This run uses the IHP SG13G2 PDK with a modified .lib file. The gates' delay, capacitance and power values were changed, so the results differ from those of the original IHP SG13G2. The other PDK files (.lef, .gds, wire RC) are unchanged.

--- config.mk ---
export PLATFORM = ihp-sg13g2
export DESIGN_NAME = instr_sequencer
export DESIGN_NICKNAME = d
export VERILOG_FILES = /design/src/rtl/sequencer_pkg.sv /design/src/rtl/seq_pc_counter.sv /design/src/rtl/instr_sequencer.sv
export SDC_FILE = /design/constraint.sdc
export NUM_CORES = 1
export LEC_CHECK = 0
export BUFFER_PORTS_ARGS = -buffer_cell sg13g2_buf_4
export CAP_MARGIN = 20
export CORE_ASPECT_RATIO = 1.5
export CORE_MARGIN = 20
export CORE_UTILIZATION = 35
export DETAILED_ROUTE_END_ITERATION = 16
export GPL_TIMING_DRIVEN = 0
export LIB_FILES = /design/modified/sg13g2_stdcell_typ_1p20V_25C.lib
export PLACE_DENSITY = 0.69
export RECOVER_POWER = 50
export SYNTH_ARGS = -nofsm -noshare
export SYNTH_HDL_FRONTEND = slang
export SYNTH_SLANG_ARGS = --single-unit
export TNS_END_PERCENT = 30
--- constraint.sdc ---
create_clock -name clock -period 1.05 [get_ports clock]
set_input_delay 0.0525 -clock clock [delete_from_list [all_inputs] [get_ports clock]]
set_output_delay 0.0525 -clock clock [all_outputs]
set_load 0.02 [all_outputs]
--- src/rtl/sequencer_pkg.sv ---
// Shared state encoding and instruction indices for the loop-driven instruction sequencer.
package sequencer_pkg;

   typedef enum logic [2:0] {
      IDLE  = 3'd0,
      INIT0 = 3'd1,
      INIT1 = 3'd2,
      CHECK = 3'd3,
      LOOP2 = 3'd4,
      LOOP3 = 3'd5,
      FIN   = 3'd6
   } seq_state_t;

   localparam logic [1:0] INSTR_LOAD0 = 2'd0;
   localparam logic [1:0] INSTR_LOAD1 = 2'd1;
   localparam logic [1:0] INSTR_STEP2 = 2'd2;
   localparam logic [1:0] INSTR_STEP3 = 2'd3;

   // Instruction index issued in a given state; non-issuing states drive index 0.
   function automatic logic [1:0] instr_of(input seq_state_t s);
      logic [1:0] sel;
      sel = INSTR_LOAD0;
      case (s)
         INIT0:   sel = INSTR_LOAD0;
         INIT1:   sel = INSTR_LOAD1;
         LOOP2:   sel = INSTR_STEP2;
         LOOP3:   sel = INSTR_STEP3;
         default: sel = INSTR_LOAD0;
      endcase
      return sel;
   endfunction

   function automatic logic issues(input seq_state_t s);
      return (s == INIT0) || (s == INIT1) || (s == LOOP2) || (s == LOOP3);
   endfunction

endpackage

--- src/rtl/seq_pc_counter.sv ---
// Program counter for the sequencer: cleared on run start, advanced by PC_STEP per issued
// instruction, wrapping naturally at 12 bits.
module seq_pc_counter #(
   parameter int PC_STEP = 1
) (
   input  logic        clock,
   input  logic        reset,
   input  logic        clear,
   input  logic        enable,
   output logic [11:0] pc
);

   localparam logic [11:0] STEP = 12'(PC_STEP % 4096);

   always_ff @(posedge clock or posedge reset) begin
      if (reset) begin
         pc <= '0;
      end else if (clear) begin
         pc <= '0;
      end else if (enable) begin
         pc <= pc + STEP;
      end
   end

endmodule

--- src/rtl/instr_sequencer.sv ---
// Issues the two init instructions, then repeats the two-instruction loop body while the
// datapath reports lt, bounded by MAX_ITER iterations.
//
// state | meaning
// IDLE  | waiting for start; iter_count/timeout hold last run's result
// INIT0 | issue instruction 0
// INIT1 | issue instruction 1
// CHECK | no issue; sample lt and the iteration cap
// LOOP2 | issue instruction 2
// LOOP3 | issue instruction 3, count one completed iteration
// FIN   | one-cycle done pulse, then back to IDLE
module instr_sequencer
   import sequencer_pkg::*;
#(
   parameter int MAX_ITER = 255,
   parameter int PC_STEP  = 1
) (
   input  logic        clock,
   input  logic        reset,
   input  logic        start,
   input  logic        lt,
   output logic [1:0]  instr_sel,
   output logic        instr_valid,
   output logic [11:0] pc,
   output logic        busy,
   output logic        done,
   output logic [7:0]  iter_count,
   output logic        timeout
);

   localparam logic [7:0] ITER_CAP = 8'(MAX_ITER);

   seq_state_t state, state_nx;
   logic       accept;
   logic       iter_inc;
   logic       set_timeout;
   logic       at_cap;

   assign at_cap = (iter_count == ITER_CAP);

   always_ff @(posedge clock or posedge reset) begin
      if (reset) begin
         state <= IDLE;
      end else begin
         state <= state_nx;
      end
   end

   always_comb begin
      state_nx    = state;
      accept      = 1'b0;
      iter_inc    = 1'b0;
      set_timeout = 1'b0;
      case (state)
         IDLE: begin
            if (start) begin
               state_nx = INIT0;
               accept   = 1'b1;
            end
         end
         INIT0: state_nx = INIT1;
         INIT1: state_nx = CHECK;
         CHECK: begin
            if (!lt) begin
               state_nx = FIN;
            end else if (at_cap) begin
               state_nx    = FIN;
               set_timeout = 1'b1;
            end else begin
               state_nx = LOOP2;
            end
         end
         LOOP2: state_nx = LOOP3;
         LOOP3: begin
            state_nx = CHECK;
            iter_inc = 1'b1;
         end
         FIN:     state_nx = IDLE;
         default: state_nx = IDLE;
      endcase
   end

   // Outputs are pure decodes of the state register so lt/start never reach them directly.
   assign instr_valid = issues(state);
   assign instr_sel   = instr_of(state);
   assign busy        = (state != IDLE);
   assign done        = (state == FIN);

   // LOOP3 is only reachable after CHECK saw iter_count below the cap, so this cannot wrap.
   always_ff @(posedge clock or posedge reset) begin
      if (reset) begin
         iter_count <= '0;
         timeout    <= 1'b0;
      end else if (accept) begin
         iter_count <= '0;
         timeout    <= 1'b0;
      end else begin
         if (iter_inc) begin
            iter_count <= iter_count + 8'd1;
         end
         if (set_timeout) begin
            timeout <= 1'b1;
         end
      end
   end

   seq_pc_counter #(
      .PC_STEP (PC_STEP)
   ) u_pc (
      .clock  (clock),
      .reset  (reset),
      .clear  (accept),
      .enable (instr_valid),
      .pc     (pc)
   );

endmodule

--- ihp-sg13g2_excerpts/config.mk ---
# Excerpt of ihp-sg13g2/config.mk
# A value set with ?= is a default, which the design's own settings replace.
export DONT_USE_CELLS += \
sg13g2_lgcp_1 \
sg13g2_sighold \
sg13g2_slgcp_1 \
sg13g2_dfrbp_2
export CORE_MARGIN ?= 17.5
export PLACE_DENSITY ?= 0.65
export MIN_ROUTING_LAYER    ?= Metal2
export MAX_ROUTING_LAYER    ?= Metal5
--- ihp-sg13g2_excerpts/tech.lef ---
# Excerpt of ihp-sg13g2/lef/sg13g2_tech.lef
LAYER Metal1
  TYPE ROUTING ;
  DIRECTION HORIZONTAL ;
  PITCH 0.42 ;
  WIDTH 0.16 ;
END Metal1
LAYER Metal2
  TYPE ROUTING ;
  DIRECTION VERTICAL ;
  PITCH 0.48 ;
  WIDTH 0.20 ;
END Metal2
LAYER Metal3
  TYPE ROUTING ;
  DIRECTION HORIZONTAL ;
  PITCH 0.42 ;
  WIDTH 0.20 ;
END Metal3
LAYER Metal4
  TYPE ROUTING ;
  DIRECTION VERTICAL ;
  PITCH 0.48 ;
  WIDTH 0.20 ;
END Metal4
LAYER Metal5
  TYPE ROUTING ;
  DIRECTION HORIZONTAL ;
  PITCH 0.42 ;
  WIDTH 0.20 ;
END Metal5
# Excerpt of ihp-sg13g2/lef/sg13g2_stdcell.lef
SITE CoreSite
  CLASS CORE ;
  SIZE 0.48 BY 3.78 ;
END CoreSite
--- ihp-sg13g2_excerpts/setRC.tcl ---
# Excerpt of ihp-sg13g2/setRC.tcl
# kohm/um and pF/um, for estimates until the routed wires are extracted.
set_layer_rc -layer Metal2 -resistance 2.53519E-03 -capacitance 1.69121E-04
set_layer_rc -layer Metal3 -resistance 1.54329E-03 -capacitance 1.82832E-04
set_layer_rc -layer Metal4 -resistance 6.31424E-04 -capacitance 1.66454E-04
set_layer_rc -layer Metal5 -resistance 6.84051E-04 -capacitance 8.57431E-05
set_wire_rc -signal -resistance 2.07259E-03 -capacitance 1.73072E-04
set_wire_rc -clock -resistance 2.48603E-03 -capacitance 1.44812E-04
--- ihp-sg13g2_excerpts/modified/cells.lib ---
/* modified .lib: these are not the original PDK's values */
/* Excerpt of the modified library that the flow read. It holds, for a selection of cell families,
   the type with the most instances after synthesis of run 1. It also covers part of the worst setup
   path after layout of run 1. Delay tables are given for some arcs of that path, cut to the rows
   and columns near its slews and loads. Further tables are examples, with their first few index
   points only. Other cells, attributes and tables are omitted. */
/* /design/modified/sg13g2_stdcell_typ_1p20V_25C.lib (modified) */
library (sg13g2_stdcell_typ_1p20V_25C) {
  delay_model : table_lookup;
  capacitive_load_unit (1,pf);
  leakage_power_unit : "1pW";
  time_unit : "1ns";
  voltage_unit : "1V";
  input_threshold_pct_fall : 50;
  input_threshold_pct_rise : 50;
  nom_voltage : 1.2;
  output_threshold_pct_fall : 50;
  output_threshold_pct_rise : 50;
  slew_lower_threshold_pct_fall : 20;
  slew_lower_threshold_pct_rise : 20;
  slew_upper_threshold_pct_fall : 80;
  slew_upper_threshold_pct_rise : 80;
  power_lut_template (POWER_7x7ds1) {
    variable_1 : input_transition_time;
    variable_2 : total_output_net_capacitance;
  }
  lu_table_template (TIMING_DELAY_7x7ds1) {
    variable_1 : input_net_transition;
    variable_2 : total_output_net_capacitance;
  }
  power_lut_template (passive_POWER_7x1ds1) {
    variable_1 : input_transition_time;
  }
  cell (sg13g2_a21oi_1) {
    area : 9.072;
    cell_leakage_power : 182.018;
    pin (Y) {
      direction : "output";
      function : "!((A1*A2)+B1)";
      timing () {
        related_pin : "A1";
        timing_sense : negative_unate;
        timing_type : combinational;
        cell_fall (TIMING_DELAY_7x7ds1) {
          index_1 ("0.0966, 0.174");
          index_2 ("0.001, 0.0234");
          values ( \
            "0.0665736, 0.170998", \
            "0.0842603, 0.206839" \
          );
        }
      }
    }
    pin (A1) {
      direction : "input";
      capacitance : 0.00364684;
      rise_capacitance : 0.00361296;
      fall_capacitance : 0.00368072;
    }
    pin (A2) {
      direction : "input";
      capacitance : 0.00368988;
      rise_capacitance : 0.00374594;
      fall_capacitance : 0.00363382;
    }
    pin (B1) {
      direction : "input";
      capacitance : 0.00348273;
      rise_capacitance : 0.00356805;
      fall_capacitance : 0.00339743;
    }
  }
  cell (sg13g2_and2_1) {
    area : 9.072;
    cell_leakage_power : 178.893;
    pin (X) {
      direction : "output";
      function : "(A*B)";
      timing () {
        related_pin : "A";
        timing_sense : positive_unate;
        timing_type : combinational;
        cell_rise (TIMING_DELAY_7x7ds1) {
          index_1 ("0.0186, 0.0966");
          index_2 ("0.001, 0.0234");
          values ( \
            "0.0643086, 0.13103", \
            "0.0955326, 0.163198" \
          );
        }
      }
    }
    pin (A) {
      direction : "input";
      capacitance : 0.00378841;
      rise_capacitance : 0.00379111;
      fall_capacitance : 0.0037857;
    }
    pin (B) {
      direction : "input";
      capacitance : 0.00377882;
      rise_capacitance : 0.00385835;
      fall_capacitance : 0.00369928;
    }
  }
  cell (sg13g2_buf_4) {
    area : 14.5152;
    cell_leakage_power : 499.284;
    pin (X) {
      direction : "output";
      function : "A";
    }
    pin (A) {
      direction : "input";
      capacitance : 0.00484982;
      rise_capacitance : 0.00505555;
      fall_capacitance : 0.00464409;
    }
  }
  cell (sg13g2_buf_8) {
    area : 23.5872;
    pin (X) {
      direction : "output";
      function : "A";
      timing () {
        related_pin : "A";
        timing_sense : positive_unate;
        timing_type : combinational;
        cell_fall (TIMING_DELAY_7x7ds1) {
          index_1 ("0.0186, 0.0966");
          index_2 ("0.001, 0.1872");
          values ( \
            "0.0523239, 0.106725", \
            "0.0831643, 0.138569" \
          );
        }
      }
    }
    pin (A) {
      direction : "input";
      capacitance : 0.0112212;
      rise_capacitance : 0.0114086;
      fall_capacitance : 0.0110338;
    }
  }
  cell (sg13g2_dfrbpq_1) {
    area : 48.9888;
    cell_leakage_power : 576.883;
    pin (Q) {
      direction : "output";
      function : "IQ";
    }
    pin (CLK) {
      direction : "input";
      capacitance : 0.00351749;
      rise_capacitance : 0.00377107;
      fall_capacitance : 0.00322165;
      internal_power () {
        rise_power (passive_POWER_7x1ds1) {
          index_1 ("0.0186, 0.0966");
          values ( \
            "0.00894791, 0.00863501" \
          );
        }
      }
    }
    pin (D) {
      direction : "input";
      capacitance : 0.00180292;
      rise_capacitance : 0.0017901;
      fall_capacitance : 0.00181574;
    }
    pin (RESET_B) {
      direction : "input";
      capacitance : 0.00646006;
      rise_capacitance : 0.00647267;
      fall_capacitance : 0.00644954;
    }
    ff (IQ,IQN) {
      clear : "RESET_B'";
      clocked_on : "CLK";
      next_state : "D";
    }
  }
  cell (sg13g2_dfrbpq_2) {
    area : 50.8032;
    pin (Q) {
      direction : "output";
      function : "IQ";
      timing () {
        related_pin : "CLK";
        timing_sense : non_unate;
        timing_type : rising_edge;
        cell_fall (TIMING_DELAY_7x7ds1) {
          index_1 ("0.0186, 0.0966");
          index_2 ("0.001, 0.0468");
          values ( \
            "0.191815, 0.263544", \
            "0.235029, 0.306675" \
          );
        }
      }
    }
    pin (CLK) {
      direction : "input";
      capacitance : 0.00352941;
      rise_capacitance : 0.00378342;
      fall_capacitance : 0.00323305;
    }
    pin (D) {
      direction : "input";
      capacitance : 0.00180757;
      rise_capacitance : 0.00179493;
      fall_capacitance : 0.00182021;
    }
    pin (RESET_B) {
      direction : "input";
      capacitance : 0.00651601;
      rise_capacitance : 0.00652917;
      fall_capacitance : 0.00650505;
    }
    ff (IQ,IQN) {
      clear : "RESET_B'";
      clocked_on : "CLK";
      next_state : "D";
    }
  }
  cell (sg13g2_inv_1) {
    area : 5.4432;
    cell_leakage_power : 60.4831;
    pin (Y) {
      direction : "output";
      function : "!(A)";
      timing () {
        related_pin : "A";
        timing_sense : negative_unate;
        timing_type : combinational;
        cell_rise (TIMING_DELAY_7x7ds1) {
          index_1 ("0.0186, 0.0966");
          index_2 ("0.001, 0.0234, 0.039");
          values ( \
            "0.0158348, 0.0653706, 0.0986655", \
            "0.0306717, 0.0980818, 0.132703" \
          );
        }
      }
    }
    pin (A) {
      direction : "input";
      capacitance : 0.00418648;
      rise_capacitance : 0.00426203;
      fall_capacitance : 0.00411094;
    }
  }
  cell (sg13g2_mux2_1) {
    area : 18.144;
    cell_leakage_power : 322.704;
    pin (X) {
      direction : "output";
      function : "(!S*A0)+(S*A1)";
      timing () {
        related_pin : "A0";
        timing_sense : positive_unate;
        timing_type : combinational;
        cell_rise (TIMING_DELAY_7x7ds1) {
          index_1 ("0.0186, 0.0966");
          index_2 ("0.001, 0.0234, 0.039");
          values ( \
            "0.0886492, 0.167891, 0.2177", \
            "0.128499, 0.208114, 0.258031" \
          );
        }
      }
    }
    pin (A0) {
      direction : "input";
      capacitance : 0.00278055;
      rise_capacitance : 0.00282301;
      fall_capacitance : 0.00273808;
    }
    pin (A1) {
      direction : "input";
      capacitance : 0.00288461;
      rise_capacitance : 0.0029269;
      fall_capacitance : 0.00284232;
    }
    pin (S) {
      direction : "input";
      capacitance : 0.00505031;
      rise_capacitance : 0.00509659;
      fall_capacitance : 0.00500403;
    }
  }
  cell (sg13g2_nand3_1) {
    area : 9.072;
    pin (Y) {
      direction : "output";
      function : "!(A*B*C)";
      timing () {
        related_pin : "B";
        timing_sense : negative_unate;
        timing_type : combinational;
        cell_fall (TIMING_DELAY_7x7ds1) {
          index_1 ("0.0966, 0.174, 0.3294");
          index_2 ("0.001, 0.0234");
          values ( \
            "0.0753359, 0.211912", \
            "0.0916151, 0.24188", \
            "0.113565, 0.293101" \
          );
        }
      }
    }
    pin (A) {
      direction : "input";
      capacitance : 0.00285097;
      rise_capacitance : 0.00288658;
      fall_capacitance : 0.00281536;
    }
    pin (B) {
      direction : "input";
      capacitance : 0.0029794;
      rise_capacitance : 0.00308376;
      fall_capacitance : 0.00287503;
    }
    pin (C) {
      direction : "input";
      capacitance : 0.00294938;
      rise_capacitance : 0.00306925;
      fall_capacitance : 0.00282951;
    }
  }
  cell (sg13g2_nand4_1) {
    area : 10.8864;
    cell_leakage_power : 140.105;
    pin (Y) {
      direction : "output";
      function : "!(A*B*C*D)";
      internal_power () {
        related_pin : "D";
        rise_power (POWER_7x7ds1) {
          index_1 ("0.0186, 0.0966");
          index_2 ("0.001, 0.0234");
          values ( \
            "0.0021097, 0.00207582", \
            "0.00192694, 0.00200062" \
          );
        }
      }
    }
    pin (A) {
      direction : "input";
      capacitance : 0.00284232;
      rise_capacitance : 0.00287345;
      fall_capacitance : 0.00281118;
    }
    pin (B) {
      direction : "input";
      capacitance : 0.00298024;
      rise_capacitance : 0.00307591;
      fall_capacitance : 0.00288455;
    }
    pin (C) {
      direction : "input";
      capacitance : 0.00299878;
      rise_capacitance : 0.00310704;
      fall_capacitance : 0.00289052;
    }
    pin (D) {
      direction : "input";
      capacitance : 0.00296935;
      rise_capacitance : 0.00309006;
      fall_capacitance : 0.00284865;
    }
  }
  cell (sg13g2_nor2_1) {
    area : 7.2576;
    cell_leakage_power : 93.7036;
    pin (Y) {
      direction : "output";
      function : "!(A+B)";
      timing () {
        related_pin : "A";
        timing_sense : negative_unate;
        timing_type : combinational;
        cell_rise (TIMING_DELAY_7x7ds1) {
          index_1 ("0.0186, 0.0966, 0.174");
          index_2 ("0.001, 0.0234, 0.039");
          values ( \
            "0.039431, 0.162542, 0.246934", \
            "0.061674, 0.191798, 0.276474", \
            "0.0737599, 0.217324, 0.30308" \
          );
        }
      }
    }
    pin (A) {
      direction : "input";
      capacitance : 0.00352719;
      rise_capacitance : 0.00349413;
      fall_capacitance : 0.00356025;
    }
    pin (B) {
      direction : "input";
      capacitance : 0.00338611;
      rise_capacitance : 0.00347161;
      fall_capacitance : 0.00330059;
    }
  }
  cell (sg13g2_o21ai_1) {
    area : 9.072;
    cell_leakage_power : 97.5128;
    pin (Y) {
      direction : "output";
      function : "!((A1+A2)*B1)";
      timing () {
        related_pin : "A2";
        timing_sense : negative_unate;
        timing_type : combinational;
        cell_rise (TIMING_DELAY_7x7ds1) {
          index_1 ("0.0186, 0.0966");
          index_2 ("0.001, 0.0234");
          values ( \
            "0.0573141, 0.212037", \
            "0.0861395, 0.246952" \
          );
        }
      }
      internal_power () {
        related_pin : "B1";
        rise_power (POWER_7x7ds1) {
          index_1 ("0.0186, 0.0966, 0.174");
          index_2 ("0.001, 0.0234");
          values ( \
            "0.0014327, 0.00186716", \
            "0.00130295, 0.00166749", \
            "0.00142839, 0.00154511" \
          );
        }
      }
    }
    pin (A1) {
      direction : "input";
      capacitance : 0.00394471;
      rise_capacitance : 0.00405309;
      fall_capacitance : 0.00383634;
    }
    pin (A2) {
      direction : "input";
      capacitance : 0.0039085;
      rise_capacitance : 0.00412722;
      fall_capacitance : 0.00368978;
    }
    pin (B1) {
      direction : "input";
      capacitance : 0.00375527;
      rise_capacitance : 0.00386056;
      fall_capacitance : 0.00364998;
    }
  }
  cell (sg13g2_or3_1) {
    area : 12.7008;
    cell_leakage_power : 191.419;
    pin (X) {
      direction : "output";
      function : "(A+B+C)";
      timing () {
        related_pin : "A";
        timing_sense : positive_unate;
        timing_type : combinational;
        cell_rise (TIMING_DELAY_7x7ds1) {
          index_1 ("0.0186, 0.0966, 0.174");
          index_2 ("0.001, 0.0234");
          values ( \
            "0.0787588, 0.16128", \
            "0.128639, 0.211642", \
            "0.162552, 0.246887" \
          );
        }
      }
    }
    pin (A) {
      direction : "input";
      capacitance : 0.00396917;
      rise_capacitance : 0.00398536;
      fall_capacitance : 0.003953;
    }
    pin (B) {
      direction : "input";
      capacitance : 0.00386727;
      rise_capacitance : 0.0039235;
      fall_capacitance : 0.00381105;
    }
    pin (C) {
      direction : "input";
      capacitance : 0.00367671;
      rise_capacitance : 0.00382407;
      fall_capacitance : 0.00352937;
    }
  }
  cell (sg13g2_xnor2_1) {
    area : 14.5152;
    cell_leakage_power : 278.517;
    pin (Y) {
      direction : "output";
      function : "!(A^B)";
      timing () {
        related_pin : "A";
        timing_sense : non_unate;
        timing_type : combinational;
        cell_rise (TIMING_DELAY_7x7ds1) {
          index_1 ("0.0186, 0.0966");
          index_2 ("0.001, 0.0234, 0.039");
          values ( \
            "0.0565719, 0.193872, 0.287401", \
            "0.0852153, 0.227326, 0.321234" \
          );
        }
      }
    }
    pin (A) {
      direction : "input";
      capacitance : 0.0059591;
      rise_capacitance : 0.00599428;
      fall_capacitance : 0.00592392;
    }
    pin (B) {
      direction : "input";
      capacitance : 0.00539361;
      rise_capacitance : 0.00541619;
      fall_capacitance : 0.00537103;
    }
  }
}
(results with the modified .lib)
; ---- Word-level counts from Yosys, hierarchy flattened
; Index checks and enable logic that the tools add are counted.
; Widths: inputs -> output; s select.
[word_totals]
regBits = 24
latch_bits = 0
ramBits = 0
rom_bits = 0
input_bits = 4
out_inout_bits = 26
elab_cells = 40
n_memories = 0
[op_classes]
add_sub_neg = 2
n_mul = 0
div = 0
magnitude_cmp = 0
n_eq_ne = 8
shift = 0
n_mux = 17
n_bitwise = 0
reduce_logical = 9
[op_table]
columns = op, count
row1 = $mux 12, 2
row2 = $mux 8, 2
row3 = $pmux 3 s5, 1
row4 = $add 12x1->12 const B, 1
row5 = $eq 3x3->1 const B, 3
row6 = $add 8x1->8 const B, 1
row7 = $eq 8x8->1 const B, 1
row8 = $mux 1, 8
row9 = $eq 3x2->1 const B, 2
row10 = $pmux 2 s3, 1
row11 = $reduce_bool 2->1, 3
row12 = $mux 2, 2
row13 = $eq 3x1->1 const B, 1
row14 = $logic_not 3->1, 1
row15 = $logic_or 1x1->1, 3
row16 = $mux 3, 1
row17 = $reduce_bool 3->1, 1
row18 = $ne 2x2->1 const B, 1
row19 = $reduce_or 2->1, 1

; ---- Longest topological paths before layout
; Gate-level depths: netlist of run 1.
[depth]
ltp_word = 6
depth_mapped = 7
ltp_nobuf = 5

; ---- Cells and area by module
; Synthesis of run 1 repeated with hierarchy kept, for this count alone.
[unflattened]
cells_unflattened = 132
area_unflattened_um2 = 2237.2
[by_module_without_submodules]
columns = module, n_inst, cells_per_inst, area_each_um2, seq_area_each_um2
row1 = instr_sequencer, 1, 70, 1139.4, 587.9
row2 = seq_pc_counter, 1, 62, 1097.7, 587.9

; ---- Worst setup path after synthesis of run 1
; OpenSTA, ideal clock, no wires.
[synth_timing]
path_kind = register -> register
from = reg state[0]
to = reg u_pc.pc[7]
setup_time_ns = 0.146
arrival_time_ns = 1.007
required_time_ns = 0.904
setup_slack_ns = -0.102
stages_incl_launch_ff = 6
n_path_buf = 1
synth_period_minus_slack_ns = 1.152
cell_sequence = dfrbpq_1 o21ai_1 nand3_1 buf_4 or3_1 a21oi_1
[synth_between]
elab_chain_len = 5
elab_cells_between_ends = 11
cone_classes = 4 x eq/ne / 2 x mux / 5 x reduce/logical
[synth_lines]
columns = element, line
row1 = "start, declared", instr_sequencer.sv:33  ; seq_state_t state, state_nx;
row2 = "start signal, assigned", instr_sequencer.sv:45  ; state <= state_nx;
row3 = $eq 3x1->1 or $eq 3x2->1 (tied branches), sequencer_pkg.sv:34  ; return (s == INIT0) || (s == INIT1) || (s == LOOP2) || (s == LOOP3);
row4 = $logic_or 1x1->1 (3 in series), sequencer_pkg.sv:34
row5 = $reduce_bool 2->1 (no source line), -
row6 = "end signal, assigned", seq_pc_counter.sv:21  ; pc <= pc + STEP;
row7 = "end, declared", seq_pc_counter.sv:10  ; output logic [11:0] pc
; Several ways; a longest one is shown, not always the timed one.
; A chain may end at the register's enable or synchronous reset.

; ---- Final worst setup path of run 1
; Ends and elaborated chain as after synthesis.

; ---- Use of the excerpt's cells after synthesis of run 1
[synth_cell_usage]
columns = cell_type, count, area_um2
row1 = dfrbpq_1, 24, 1175.7
row2 = o21ai_1, 13, 117.9
row3 = nor2_1, 11, 79.8
row4 = a21oi_1, 9, 81.6
row5 = nand4_1, 8, 87.1
row6 = inv_1, 7, 38.1
row7 = and2_1, 6, 54.4
row8 = xnor2_1, 5, 72.6
row9 = or3_1, 5, 63.5
row10 = nand3_1, 4, 36.3
row11 = mux2_1, 2, 36.3
row12 = buf_4, 2, 29.0
row13 = types not in the excerpt (12), 33, 333.8
row14 = all cells, 129, 2206.3

; ---- Cell delays on the worst setup path of the routed design of run 1
; Loads are pin plus wire capacitance. Wire resistance can move a delay away from a plain table lookup.
[layout_launch]
path_kind = register -> register
launch_clock_arrival_ns = 0.1663
[layout_arcs]
columns = cell_type, pins, edge_in_out, wire_delay_in_ns, input_transition_ns, load_cap_pF, cell_delay_ns
row1 = dfrbpq_2, CLK to Q, rise to fall, 0.0000, 0.0409, 0.0202, 0.2340
row2 = buf_8, A to X, fall to fall, 0.0002, 0.0500, 0.0297, 0.0730
row3 = o21ai_1, A2 to Y, fall to rise, 0.0004, 0.0224, 0.0109, 0.1274
row4 = nand3_1, B to Y, rise to fall, 0.0001, 0.1379, 0.0059, 0.1155
row5 = buf_2, A to X, fall to fall, 0.0000, 0.0786, 0.0178, 0.0928
row6 = buf_8, A to X, fall to fall, 0.0001, 0.0335, 0.0479, 0.0716
row7 = buf_8, A to X, fall to fall, 0.0005, 0.0271, 0.0143, 0.0595
row8 = o21ai_1, A2 to Y, fall to rise, 0.0002, 0.0175, 0.0075, 0.1016
row9 = a21oi_1, A1 to Y, rise to fall, 0.0001, 0.1072, 0.0047, 0.0867
[layout_capture]
arrival_time_ns = 1.1302
required_time_ns = 1.0806
setup_slack_ns = -0.0496

(results with the modified .lib)
==> metrics.md, run 1 <==
| Metric | Value |
|---|---|
| Flop pwr share | `38.2%` |
| Pin count of the biggest net entering global routing | `9` |
| Flop and latch count out of synthesis | `24` |
| Post-route ant nets | `0` |
| Die Footprint | `14390 µm²` |
| Core area | `6078 µm²` |
| Num CTS Buffers | `5` |
| Final core occ | `53.43%` |
| Max_cap viols | `0` |
| Startpoint types | `flop` |
| Cells after Synth | `129` |
| Complex-gate fraction of the synthesized area | `9.704%` |
| Mux cell area share after synthesis | `1.645%` |
| Final GP Congestion | `0.4918` |
| Root buf cell | `buf_4` |
| Commonest non-fill, non-tap cell in the layout | `buf_4` |
| Detailed Routing Iterations Pass 1 | `4` |
| Simple-gate portion of the synthesized area | `26.07%` |
| Synthesized Nets | `133` |
| Initial Utilization | `36.30%` |
| RSZ-0062 raised after global routing | `yes` |
| Leakage Power | `251.0 nW` |
| Peak supply drop | `7.243 mV` |
| NetSw | `0.001171 W` |
| # setup viols final | `5` |
| Max-slew violation count | `0` |
| First-pass GRT wire length | `7819 µm` |
| # DRC | `0` |
| WP data arrival | `1.13 ns` |
| Clk network pwr share | `13.5%` |
| Initial DRC count | `114` |
| CTS tree | `done` |
| Mapped cell area | `2206 µm²` |
| Max-fanout violation count | `0` |
| Outcome | `finished with violations` |
| Rel. slew slack | `90.30%` |
| Worst clock skew | `0.004172 ns` |
| Clock sink total | `24` |
| Class of the tightest hold or removal check | `in -> reg` |
| Post-Place Cells | `168` |
| Seq/Total Area, Yosys | `53.29%` |
| Drt total wl | `5534 µm` |
| Count of cell types in the netlist | `24` |
| Tap Cells | `0` |
| H-tree depth | `2` |
| Overall Global Routing Usage | `5.111%` |
| Non-Filler Instances | `203` |
| DP Wirelength | `3659 µm` |
| Commonest cells after routing, fill and taps aside | `32 x buf_4, 31 x buf_1, 14 x dfrbpq_2, 13 x o21ai_1, 11 x nor2_1` |
| Post-synthesis xor/xnor area fraction | `5.263%` |
| Crit Path Category | `reg -> reg` |
| WL/cell | `27.26 µm` |
| Post-route worst setup slack | `-0.04961 ns` |
| Share of layout cells above drive strength 1 | `35.47%` |
| CP max-delay cell | `dfrbpq_2` |
| Row count | `25` |
| PD cells | `1125 nW/µm²` |
| FILL cells | `343` |
| Top cell by count, worst path | `buf_8` |
| Failing checks | `negative setup slack` |
| Gr ovfl total | `0` |
| Worst Tran Pin Value | `0.2433 ns` |
| Port bufs | `29` |
| ANT cells | `0` |
| Synthesized area per cell | `17.10 µm²` |
| Part of the power in combinational logic | `48.2%` |
| Final hold violations | `0` |
| Worst Path Max Fanout | `7` |
| CTS max path bufs | `2` |
| Later-pin clock latency in the skew report | `0.17 ns` |
| # hold bufs at CTS | `0` |
| Largest family of logic cells by synthesized area | `simple AND/OR/NAND/NOR gates` |
| Initial antenna violation count | `0` |
| I/O Pins | `30` |
| Synth warn | `1` |
| Endpoint type of the worst setup path | `flop` |
| Reg clk slew, reported paths | `0.04 ns` |
| CP max stage delay | `0.23 ns` |
| Vias in the first global route | `1166` |
| Critical Path, Cell by Cell | `buf_8 > o21ai_1 > nand3_1 > buf_2 > buf_8 > buf_8 > o21ai_1 > a21oi_1` |
| Final #Nets | `207` |
| Internal power | `0.002481 W` |
| Chip height | `137.2 µm` |
| Syn-to-layout area delta | `47.20%` |
| Die Wd | `104.8 µm` |
| Final Cycle Share | `104.7%` |
| DR vias | `1227` |
| Switching Fraction | `32.07%` |
| FMAX | `0.9094 GHz` |
| Fin crit period | `1.100 ns` |
| CP required | `1.08 ns` |
| DR vias/cell | `6.044` |
[path summary, 6_finish.rpt]
path | startpoint | to | slack (ns) | depth (start not counted)
max in group asynchronous | reset | u_pc.pc[2] | 0.36 | 4
hold reg to reg | timeout | timeout | 0.33 | 2
min in group asynchronous | reset | u_pc.pc[7] | 0.39 | 3
hold / removal | lt | timeout | 0.07 | 3
setup reg to reg | state[0] | u_pc.pc[7] | -0.05 | 8
setup / recovery | state[0] | u_pc.pc[7] | -0.05 | 8
[Yosys cell counts, drive strengths merged]
cell / count / area (µm²)
a21oi: 9 / 81.65
a221oi: 1 / 14.52
and2: 6 / 54.43
and4: 2 / 29.03
buf: 4 / 43.55
dfrbpq: 24 / 1176
inv: 8 / 45.36
mux2: 2 / 36.29
nand2: 8 / 58.06
nand2b: 1 / 9.072
nand3: 4 / 36.29
nand3b: 5 / 63.50
nand4: 8 / 87.09
nor2: 12 / 90.72
nor2b: 3 / 27.22
nor3: 5 / 45.36
nor4: 1 / 10.89
o21ai: 13 / 117.9
or3: 5 / 63.50
xnor2: 5 / 72.58
xor2: 3 / 43.55
[layer usage]
| metal | wire [µm] | vias to the layer above | part of all wire, % | global-route usage (%) |
|---|---|---|---|---|
| Metal1 | - | 618 | - | - |
| Metal2 | 3392 | 582 | 61 | 15.21 |
| Metal3 | 1940 | 27 | 35 | 6.215 |
| Metal4 | 201 | 0 | 3.6 | 0.1332 |
| Metal5 | 0 | - | 0 | 0 |
[final cells by class]
class	count	area [µm²]	share of cell area (%)
Inverter	8	45.36	1.397
Sequential cell	24	1201	36.98
Buffer	2	54.43	1.676
Clock buffer	7	87.09	2.682
Multi-Input combinational cell	93	996.1	30.67
Timing Repair Buffer	69	863.7	26.59
[registers in the layout (all words and copies together), names as in the netlist]
register,flops
u_pc.pc,12
timeout,1
iter_count,8
state,3
[repair_timing]
| action | CTS | global route |
|---|---|---|
| resized for setup | 29 | 22 |
| pin swaps | 7 | 13 |
| setup endpoints to repair | 22 | 22 |
| setup buffers | 19 | 14 |
[through the flow]
step | worst slack [ns] | TNS [ns] | hold slack (ns) | instance area [µm²] | power (W)
6_report | -0.04961 | -0.1464 | 0.07349 | 3248 | 0.003653
5_1_grt | -0.09529 | -0.5665 | 0.08230 | 3248 | 0.003830
3_3_place_gp | -0.1645 | -1.705 | 0.2472 | 2638 | 0.002460
2_1_floorplan | -0.02988 | -0.1315 | 0.1806 | 2217 | 0.001993
4_1_cts | -0.04956 | -0.2122 | 0.07153 | 3054 | 0.003384
3_5_place_dp | -0.4415 | -6.454 | 0.2578 | 2711 | 0.002549
[power groups by stage]
| stage | registers (W) | logic (W) | clock network, W |
|---|---|---|---|
| after floorplan | 0.00145 | 0.000545 | 0 |
| after global placement | 0.00141 | 0.00105 | 0 |
| after CTS | 0.00139 | 0.00150 | 0.000498 |
| after global routing | 0.00142 | 0.00189 | 0.000527 |
| after detailed placement | 0.00140 | 0.00115 | 0 |
| final | 0.00140 | 0.00176 | 0.000494 |
[worst max-delay path: cells and delay by family (launching register included)]
family | cells | cell delay (ns)
compound gates | 3 | 0.32
buf+inv | 4 | 0.29
flops | 1 | 0.23
simple gates | 1 | 0.12
[cell families after synthesis]
kind of cell,Yosys count
compound gates,23
xor+xnor,8
mux,2
simple gates,60
flops,24
buf+inv,12
Power figures use the tool's default switching activity.
==> run 2, diff against run 1 <==
Settings changed: CORE_MARGIN 20 to not set, REMOVE_ABC_BUFFERS set to 1, SKIP_CTS_REPAIR_TIMING set to 1.
(results with the modified .lib)
==> run 2 against run 1 <==
The flow still finishes with violations (negative setup slack). Clock skew shrank 0.0015 ns. Worst setup slack lost 0.037 ns. Via count shrank 5.9%. Core utilization shrank 3.2 points. Die area shrank 8.2%. Largest power group unchanged.
==> metrics.md, run 2 (same netlist as run 1, synthesis figures left out) <==
| Metric | Value |
|---|---|
| Detailed Routing Iterations Pass 1 | `4` |
| Final #Nets | `199` |
| DR vias | `1154` |
| Initial DRC count | `71` |
| DR vias/cell | `5.979` |
| Overall Global Routing Usage | `4.504%` |
| Die Wd | `99.83 µm` |
| Max-fanout violation count | `0` |
| Class of the tightest hold or removal check | `in -> reg` |
| DP Wirelength | `3274 µm` |
| Fin crit period | `1.136 ns` |
| WP data arrival | `1.15 ns` |
| Flop pwr share | `42.6%` |
| I/O Pins | `30` |
| FMAX | `0.8801 GHz` |
| Commonest non-fill, non-tap cell in the layout | `buf_4` |
| Outcome | `finished with violations` |
| Part of the power in combinational logic | `43.8%` |
| Crit Path Category | `reg -> reg` |
| Initial Utilization | `36.30%` |
| Crit path from | `state[0]` |
| Share of layout cells above drive strength 1 | `33.68%` |
| Worst Path Max Fanout | `7` |
| Crit path to | `u_pc.pc[2]` |
| # setup viols final | `7` |
| R2R Path Start | `state[0]` |
| RSZ-0062 raised after global routing | `yes` |
| Num CTS Buffers | `5` |
| CTS tree | `done` |
| Port bufs | `29` |
| Chip height | `132.2 µm` |
| Peak supply drop | `17.48 mV` |
| Initial antenna violation count | `0` |
| Biggest regs | `u_pc.pc: 12 flops, iter_count: 8 flops, state: 3 flops` |
| ANT cells | `0` |
| Commonest cells after routing, fill and taps aside | `34 x buf_4, 24 x buf_1, 13 x o21ai_1, 13 x dfrbpq_2, 11 x dfrbpq_1` |
| Post-Place Cells | `165` |
| Endpoint type of the worst setup path | `flop` |
| CTS max path bufs | `2` |
| First-pass GRT wire length | `6487 µm` |
| Switching Fraction | `32.15%` |
| Post-route ant nets | `0` |
| Worst reg2reg endpoint | `u_pc.pc[2]` |
| Clk network pwr share | `13.6%` |
| Final GP Congestion | `0.4991` |
| WL/cell | `24.25 µm` |
| Row count | `25` |
| Final hold violations | `0` |
| Vias in the first global route | `1002` |
| PD cells | `1090 nW/µm²` |
| Rel. slew slack | `90.43%` |
| Non-Filler Instances | `193` |
| NetSw | `0.001069 W` |
| # DRC | `0` |
| Worst clock skew | `0.002700 ns` |
| Tap Cells | `0` |
| Overall power | `0.003325 W` |
| Post-route worst setup slack | `-0.08625 ns` |
| Final core occ | `50.21%` |
| Pin count of the biggest net entering global routing | `9` |
| Final Cycle Share | `108.2%` |
| Max-slew violation count | `0` |
| Leakage Power | `258.0 nW` |
| Startpoint types | `flop` |
| Reg clk slew, reported paths | `0.04 ns` |
| Max_cap viols | `0` |
| Die Footprint | `13200 µm²` |
| R2R cell count | `6` |
| Internal power | `0.002256 W` |
| Min Hold Slack | `0.07431 ns` |
| CP required | `1.06 ns` |
| Clock sink total | `24` |
| Max FFs per register | `12` |
| Core area | `6078 µm²` |
| Syn-to-layout area delta | `38.32%` |
| R2R Setup Slk | `-0.09 ns` |
| Largest register by flop count | `u_pc.pc` |
| Failing checks | `negative setup slack` |
| H-tree depth | `2` |
| Gr ovfl total | `0` |
| Drt total wl | `4681 µm` |
| Root buf cell | `buf_4` |
| Later-pin clock latency in the skew report | `0.16 ns` |
| Worst Tran Pin Value | `0.2400 ns` |
## run 2: cell count changes in the layout (fill, tap and decap cells not counted), sizes merged
cell and delta:
buf -10
## run 2: power groups by stage
stage / sequential (W) / clock, W / combinational, W
global placement: 0.00143 / 0 / 0.000958
floorplan: 0.00146 / 0 / 0.000480
detailed placement: 0.00140 / 0 / 0.00107
global route: 0.00144 / 0.000491 / 0.00156
CTS: 0.00138 / 0.000459 / 0.00108
finish: 0.00142 / 0.000451 / 0.00146
## run 2: through the flow
| stage | setup TNS (ns) | setup slack [ns] | instance area (µm²) |
|---|---|---|---|
| global route | -1.024 | -0.1383 | 3052 |
| CTS | -5.640 | -0.4531 | 2736 |
| finish | -0.4500 | -0.08625 | 3052 |
| detailed placement | -5.032 | -0.4353 | 2664 |
| floorplan | -1.888 | -0.3119 | 2163 |
| global placement | -5.224 | -0.5219 | 2584 |
## run 2: cell type report
| cell class | count | area, µm² |
|---|---|---|
| flip-flops and latches | 24 | 1199 |
| multi-input cells | 93 | 985.2 |
| fillers | 357 | 3026 |
| clock buffers | 5 | 72.58 |
| inverters | 8 | 45.36 |
| repair buffers | 63 | 749.3 |
## run 2: how the worst min path moves through the flow
stage                     startpoint      end  slack (ns)  cells past startpoint
after CTS                         lt  timeout        0.08                      3
after detailed placement          lt  timeout        0.25                      3
final                             lt  timeout        0.07                      3
after floorplan                   lt  timeout        0.18                      2
after global placement            lt  timeout        0.25                      3
after global routing              lt  timeout        0.07                      3
## run 2: critical path, stage by stage, from the launching register on
cell      delay [ns]
dfrbpq_2        0.23
buf_8           0.07
o21ai_1         0.17
buf_1           0.14
and2_1          0.15
and2_1          0.13
a221oi_1        0.09
## run 2: metal layers
metal	up-vias	GRT usage (%)	wire, µm
Metal5	-	0	0
Metal2	519	11.71	2563
Metal3	30	6.766	1952
Metal1	605	-	-
Metal4	0	0	165
==> run 3, diff against run 2 <==
Settings changed: RECOVER_POWER 50 to not set.
(results with the modified .lib)
==> run 3 against run 2 <==
The flow still finishes with violations (negative setup slack). Maximum frequency did not move. Die area did not move. Non-clock buffer count did not move. Global-route usage did not move. Combinational power barely moved. Critical path depth did not move. Via count fell by 0.17%. Critical path type unchanged. Critical endpoint unchanged. Largest power group unchanged.
==> metrics.md, run 3 (same netlist as run 1, synthesis figures left out) <==
| Metric | Value |
|---|---|
| Metal2 track demand over resource | `11.71%` |
| Crit Path Category | `reg -> reg` |
| First-pass GRT wire length | `6487 µm` |
| Cell family with most CP delay | `simple AND/OR/NAND/NOR gates` |
| Share of layout cells above drive strength 1 | `34.72%` |
| Metal3 track demand over resource | `6.766%` |
| CP required | `1.06 ns` |
| Metal4 usage | `0%` |
| Layer with the highest usage | `Metal2` |
| Initial DRC count | `70` |
| DR WL Metal3 | `1947 µm` |
| Post-Place Cells | `165` |
| Placement Setup Slack | `-0.4353 ns` |
| CTS tree | `done` |
| Reg clk slew, reported paths | `0.04 ns` |
| WP data arrival | `1.15 ns` |
| Max-slew violation count | `0` |
| Rel. slew slack | `90.43%` |
| Die Footprint | `13200 µm²` |
| Max FFs per register | `12` |
| Initial Utilization | `36.30%` |
| Metal2 wire length | `2563 µm` |
| Final Cycle Share | `108.2%` |
| Die Wd | `99.83 µm` |
| Fin crit period | `1.136 ns` |
| Peak supply drop | `17.48 mV` |
| Commonest cells after routing, fill and taps aside | `36 x buf_4, 23 x buf_1, 13 x o21ai_1, 13 x dfrbpq_2, 11 x dfrbpq_1` |
| Non-Filler Instances | `193` |
| Failing checks | `negative setup slack` |
| Startpoint types | `flop` |
| Gr ovfl total | `0` |
| Worst clock skew | `0.002700 ns` |
| Metal4 wire length | `165 µm` |
| H-tree depth | `2` |
| RSZ-0062 raised after global routing | `yes` |
| PD cells | `1087 nW/µm²` |
| Multi-input gate area | `985.2 µm²` |
| CTS max path bufs | `2` |
| Leakage Power | `258.1 nW` |
| Clock sink total | `24` |
| Final GP Congestion | `0.4991` |
| FF/Latch Area | `1199 µm²` |
| Post-route worst setup slack | `-0.08625 ns` |
| FILL cells | `357` |
| Outcome | `finished with violations` |
| Initial antenna violation count | `0` |
| Chip height | `132.2 µm` |
| Largest register by flop count | `u_pc.pc` |
| Drt total wl | `4675 µm` |
| Class of the tightest hold or removal check | `in -> reg` |
| Endpoint type of the worst setup path | `flop` |
| Worst Tran Pin Value | `0.2400 ns` |
| # DRC | `0` |
| CP max stage delay | `0.23 ns` |
| Later-pin clock latency in the skew report | `0.16 ns` |
| DR vias | `1152` |
| ANT cells | `0` |
| Biggest regs | `u_pc.pc: 12 flops, iter_count: 8 flops, state: 3 flops` |
| Tap Cells | `0` |
| Max_cap viols | `0` |
| # setup viols final | `7` |
| Row count | `25` |
| Core area | `6078 µm²` |
| Commonest non-fill, non-tap cell in the layout | `buf_4` |
| Max-fanout violation count | `0` |
| Post-route ant nets | `0` |
| Final #Nets | `199` |
| WL/cell | `24.22 µm` |
| WP buf/inv | `2` |
| Top cell by count, worst path | `and2_1` |
| Total negative slack | `-0.4500 ns` |
| Detailed Routing Iterations Pass 1 | `4` |
| Overall Global Routing Usage | `4.504%` |
| Min Hold Slack | `0.07431 ns` |
| Num CTS Buffers | `5` |
| Pin count of the biggest net entering global routing | `9` |
| Worst Path Max Fanout | `7` |
| Critical Path, Cell by Cell | `buf_8 > o21ai_1 > buf_1 > and2_1 > and2_1 > a221oi_1` |
| Vias in the first global route | `1002` |
| Syn-to-layout area delta | `38.65%` |
| Root buf cell | `buf_4` |
| DP Wirelength | `3274 µm` |
| Port bufs | `29` |
| Final hold violations | `0` |
| DR vias/cell | `5.969` |
| FMAX | `0.8801 GHz` |
| I/O Pins | `30` |
| CP max-delay cell | `dfrbpq_2` |
==> run 3: cell count changes in the layout (fill, tap and decap cells not counted), sizes merged <==
cell / change
buf: +1
dlygate4sd2: -1
==> run 3: worst reg2reg max path, stage by stage (launching register included) <==
cell,delay (ns)
dfrbpq_2,0.23
buf_8,0.07
o21ai_1,0.17
buf_1,0.14
and2_1,0.15
and2_1,0.13
a221oi_1,0.09
==> run 3: layout make-up <==
type                    instances  area share (%)
flip-flops and latches         24           39.21
multi-input cells              93           32.21
repair buffers                 63           24.73
clock buffers                   5           2.372
inverters                       8           1.483
==> run 3: per-stage QoR <==
stage                     area, µm²  utilization (%)  power (W)
after detailed placement       2664            43.82   0.002471
after global placement         2584            42.51   0.002388
after global routing           3059            50.33   0.003489
after floorplan                2163                -   0.001940
final                          3059            50.33   0.003326
after CTS                      2736            45.01   0.002922
==> run 3: path summary, 6_finish.rpt <==
check	start	to	slack, ns	depth (start not counted)
max	state[0]	u_pc.pc[2]	-0.09	6
min	lt	timeout	0.07	3
max reg2reg	state[0]	u_pc.pc[2]	-0.09	6
min reg2reg	timeout	timeout	0.33	2
max in group asynchronous	reset	iter_count[0]	0.49	4
min in group asynchronous	reset	u_pc.pc[3]	0.25	3
==> run 3: metal layers <==
layer / share of wire (%) / up-vias
Metal1: - / 605
Metal5: 0 / -
Metal3: 42 / 30
Metal4: 3.5 / 0
Metal2: 55 / 517
==> run 3: where the power goes <==
group,switching (W),internal [W]
Clock,0.000228,0.000223
Sequential,0.000167,0.00125
Combinational,0.000675,0.000783
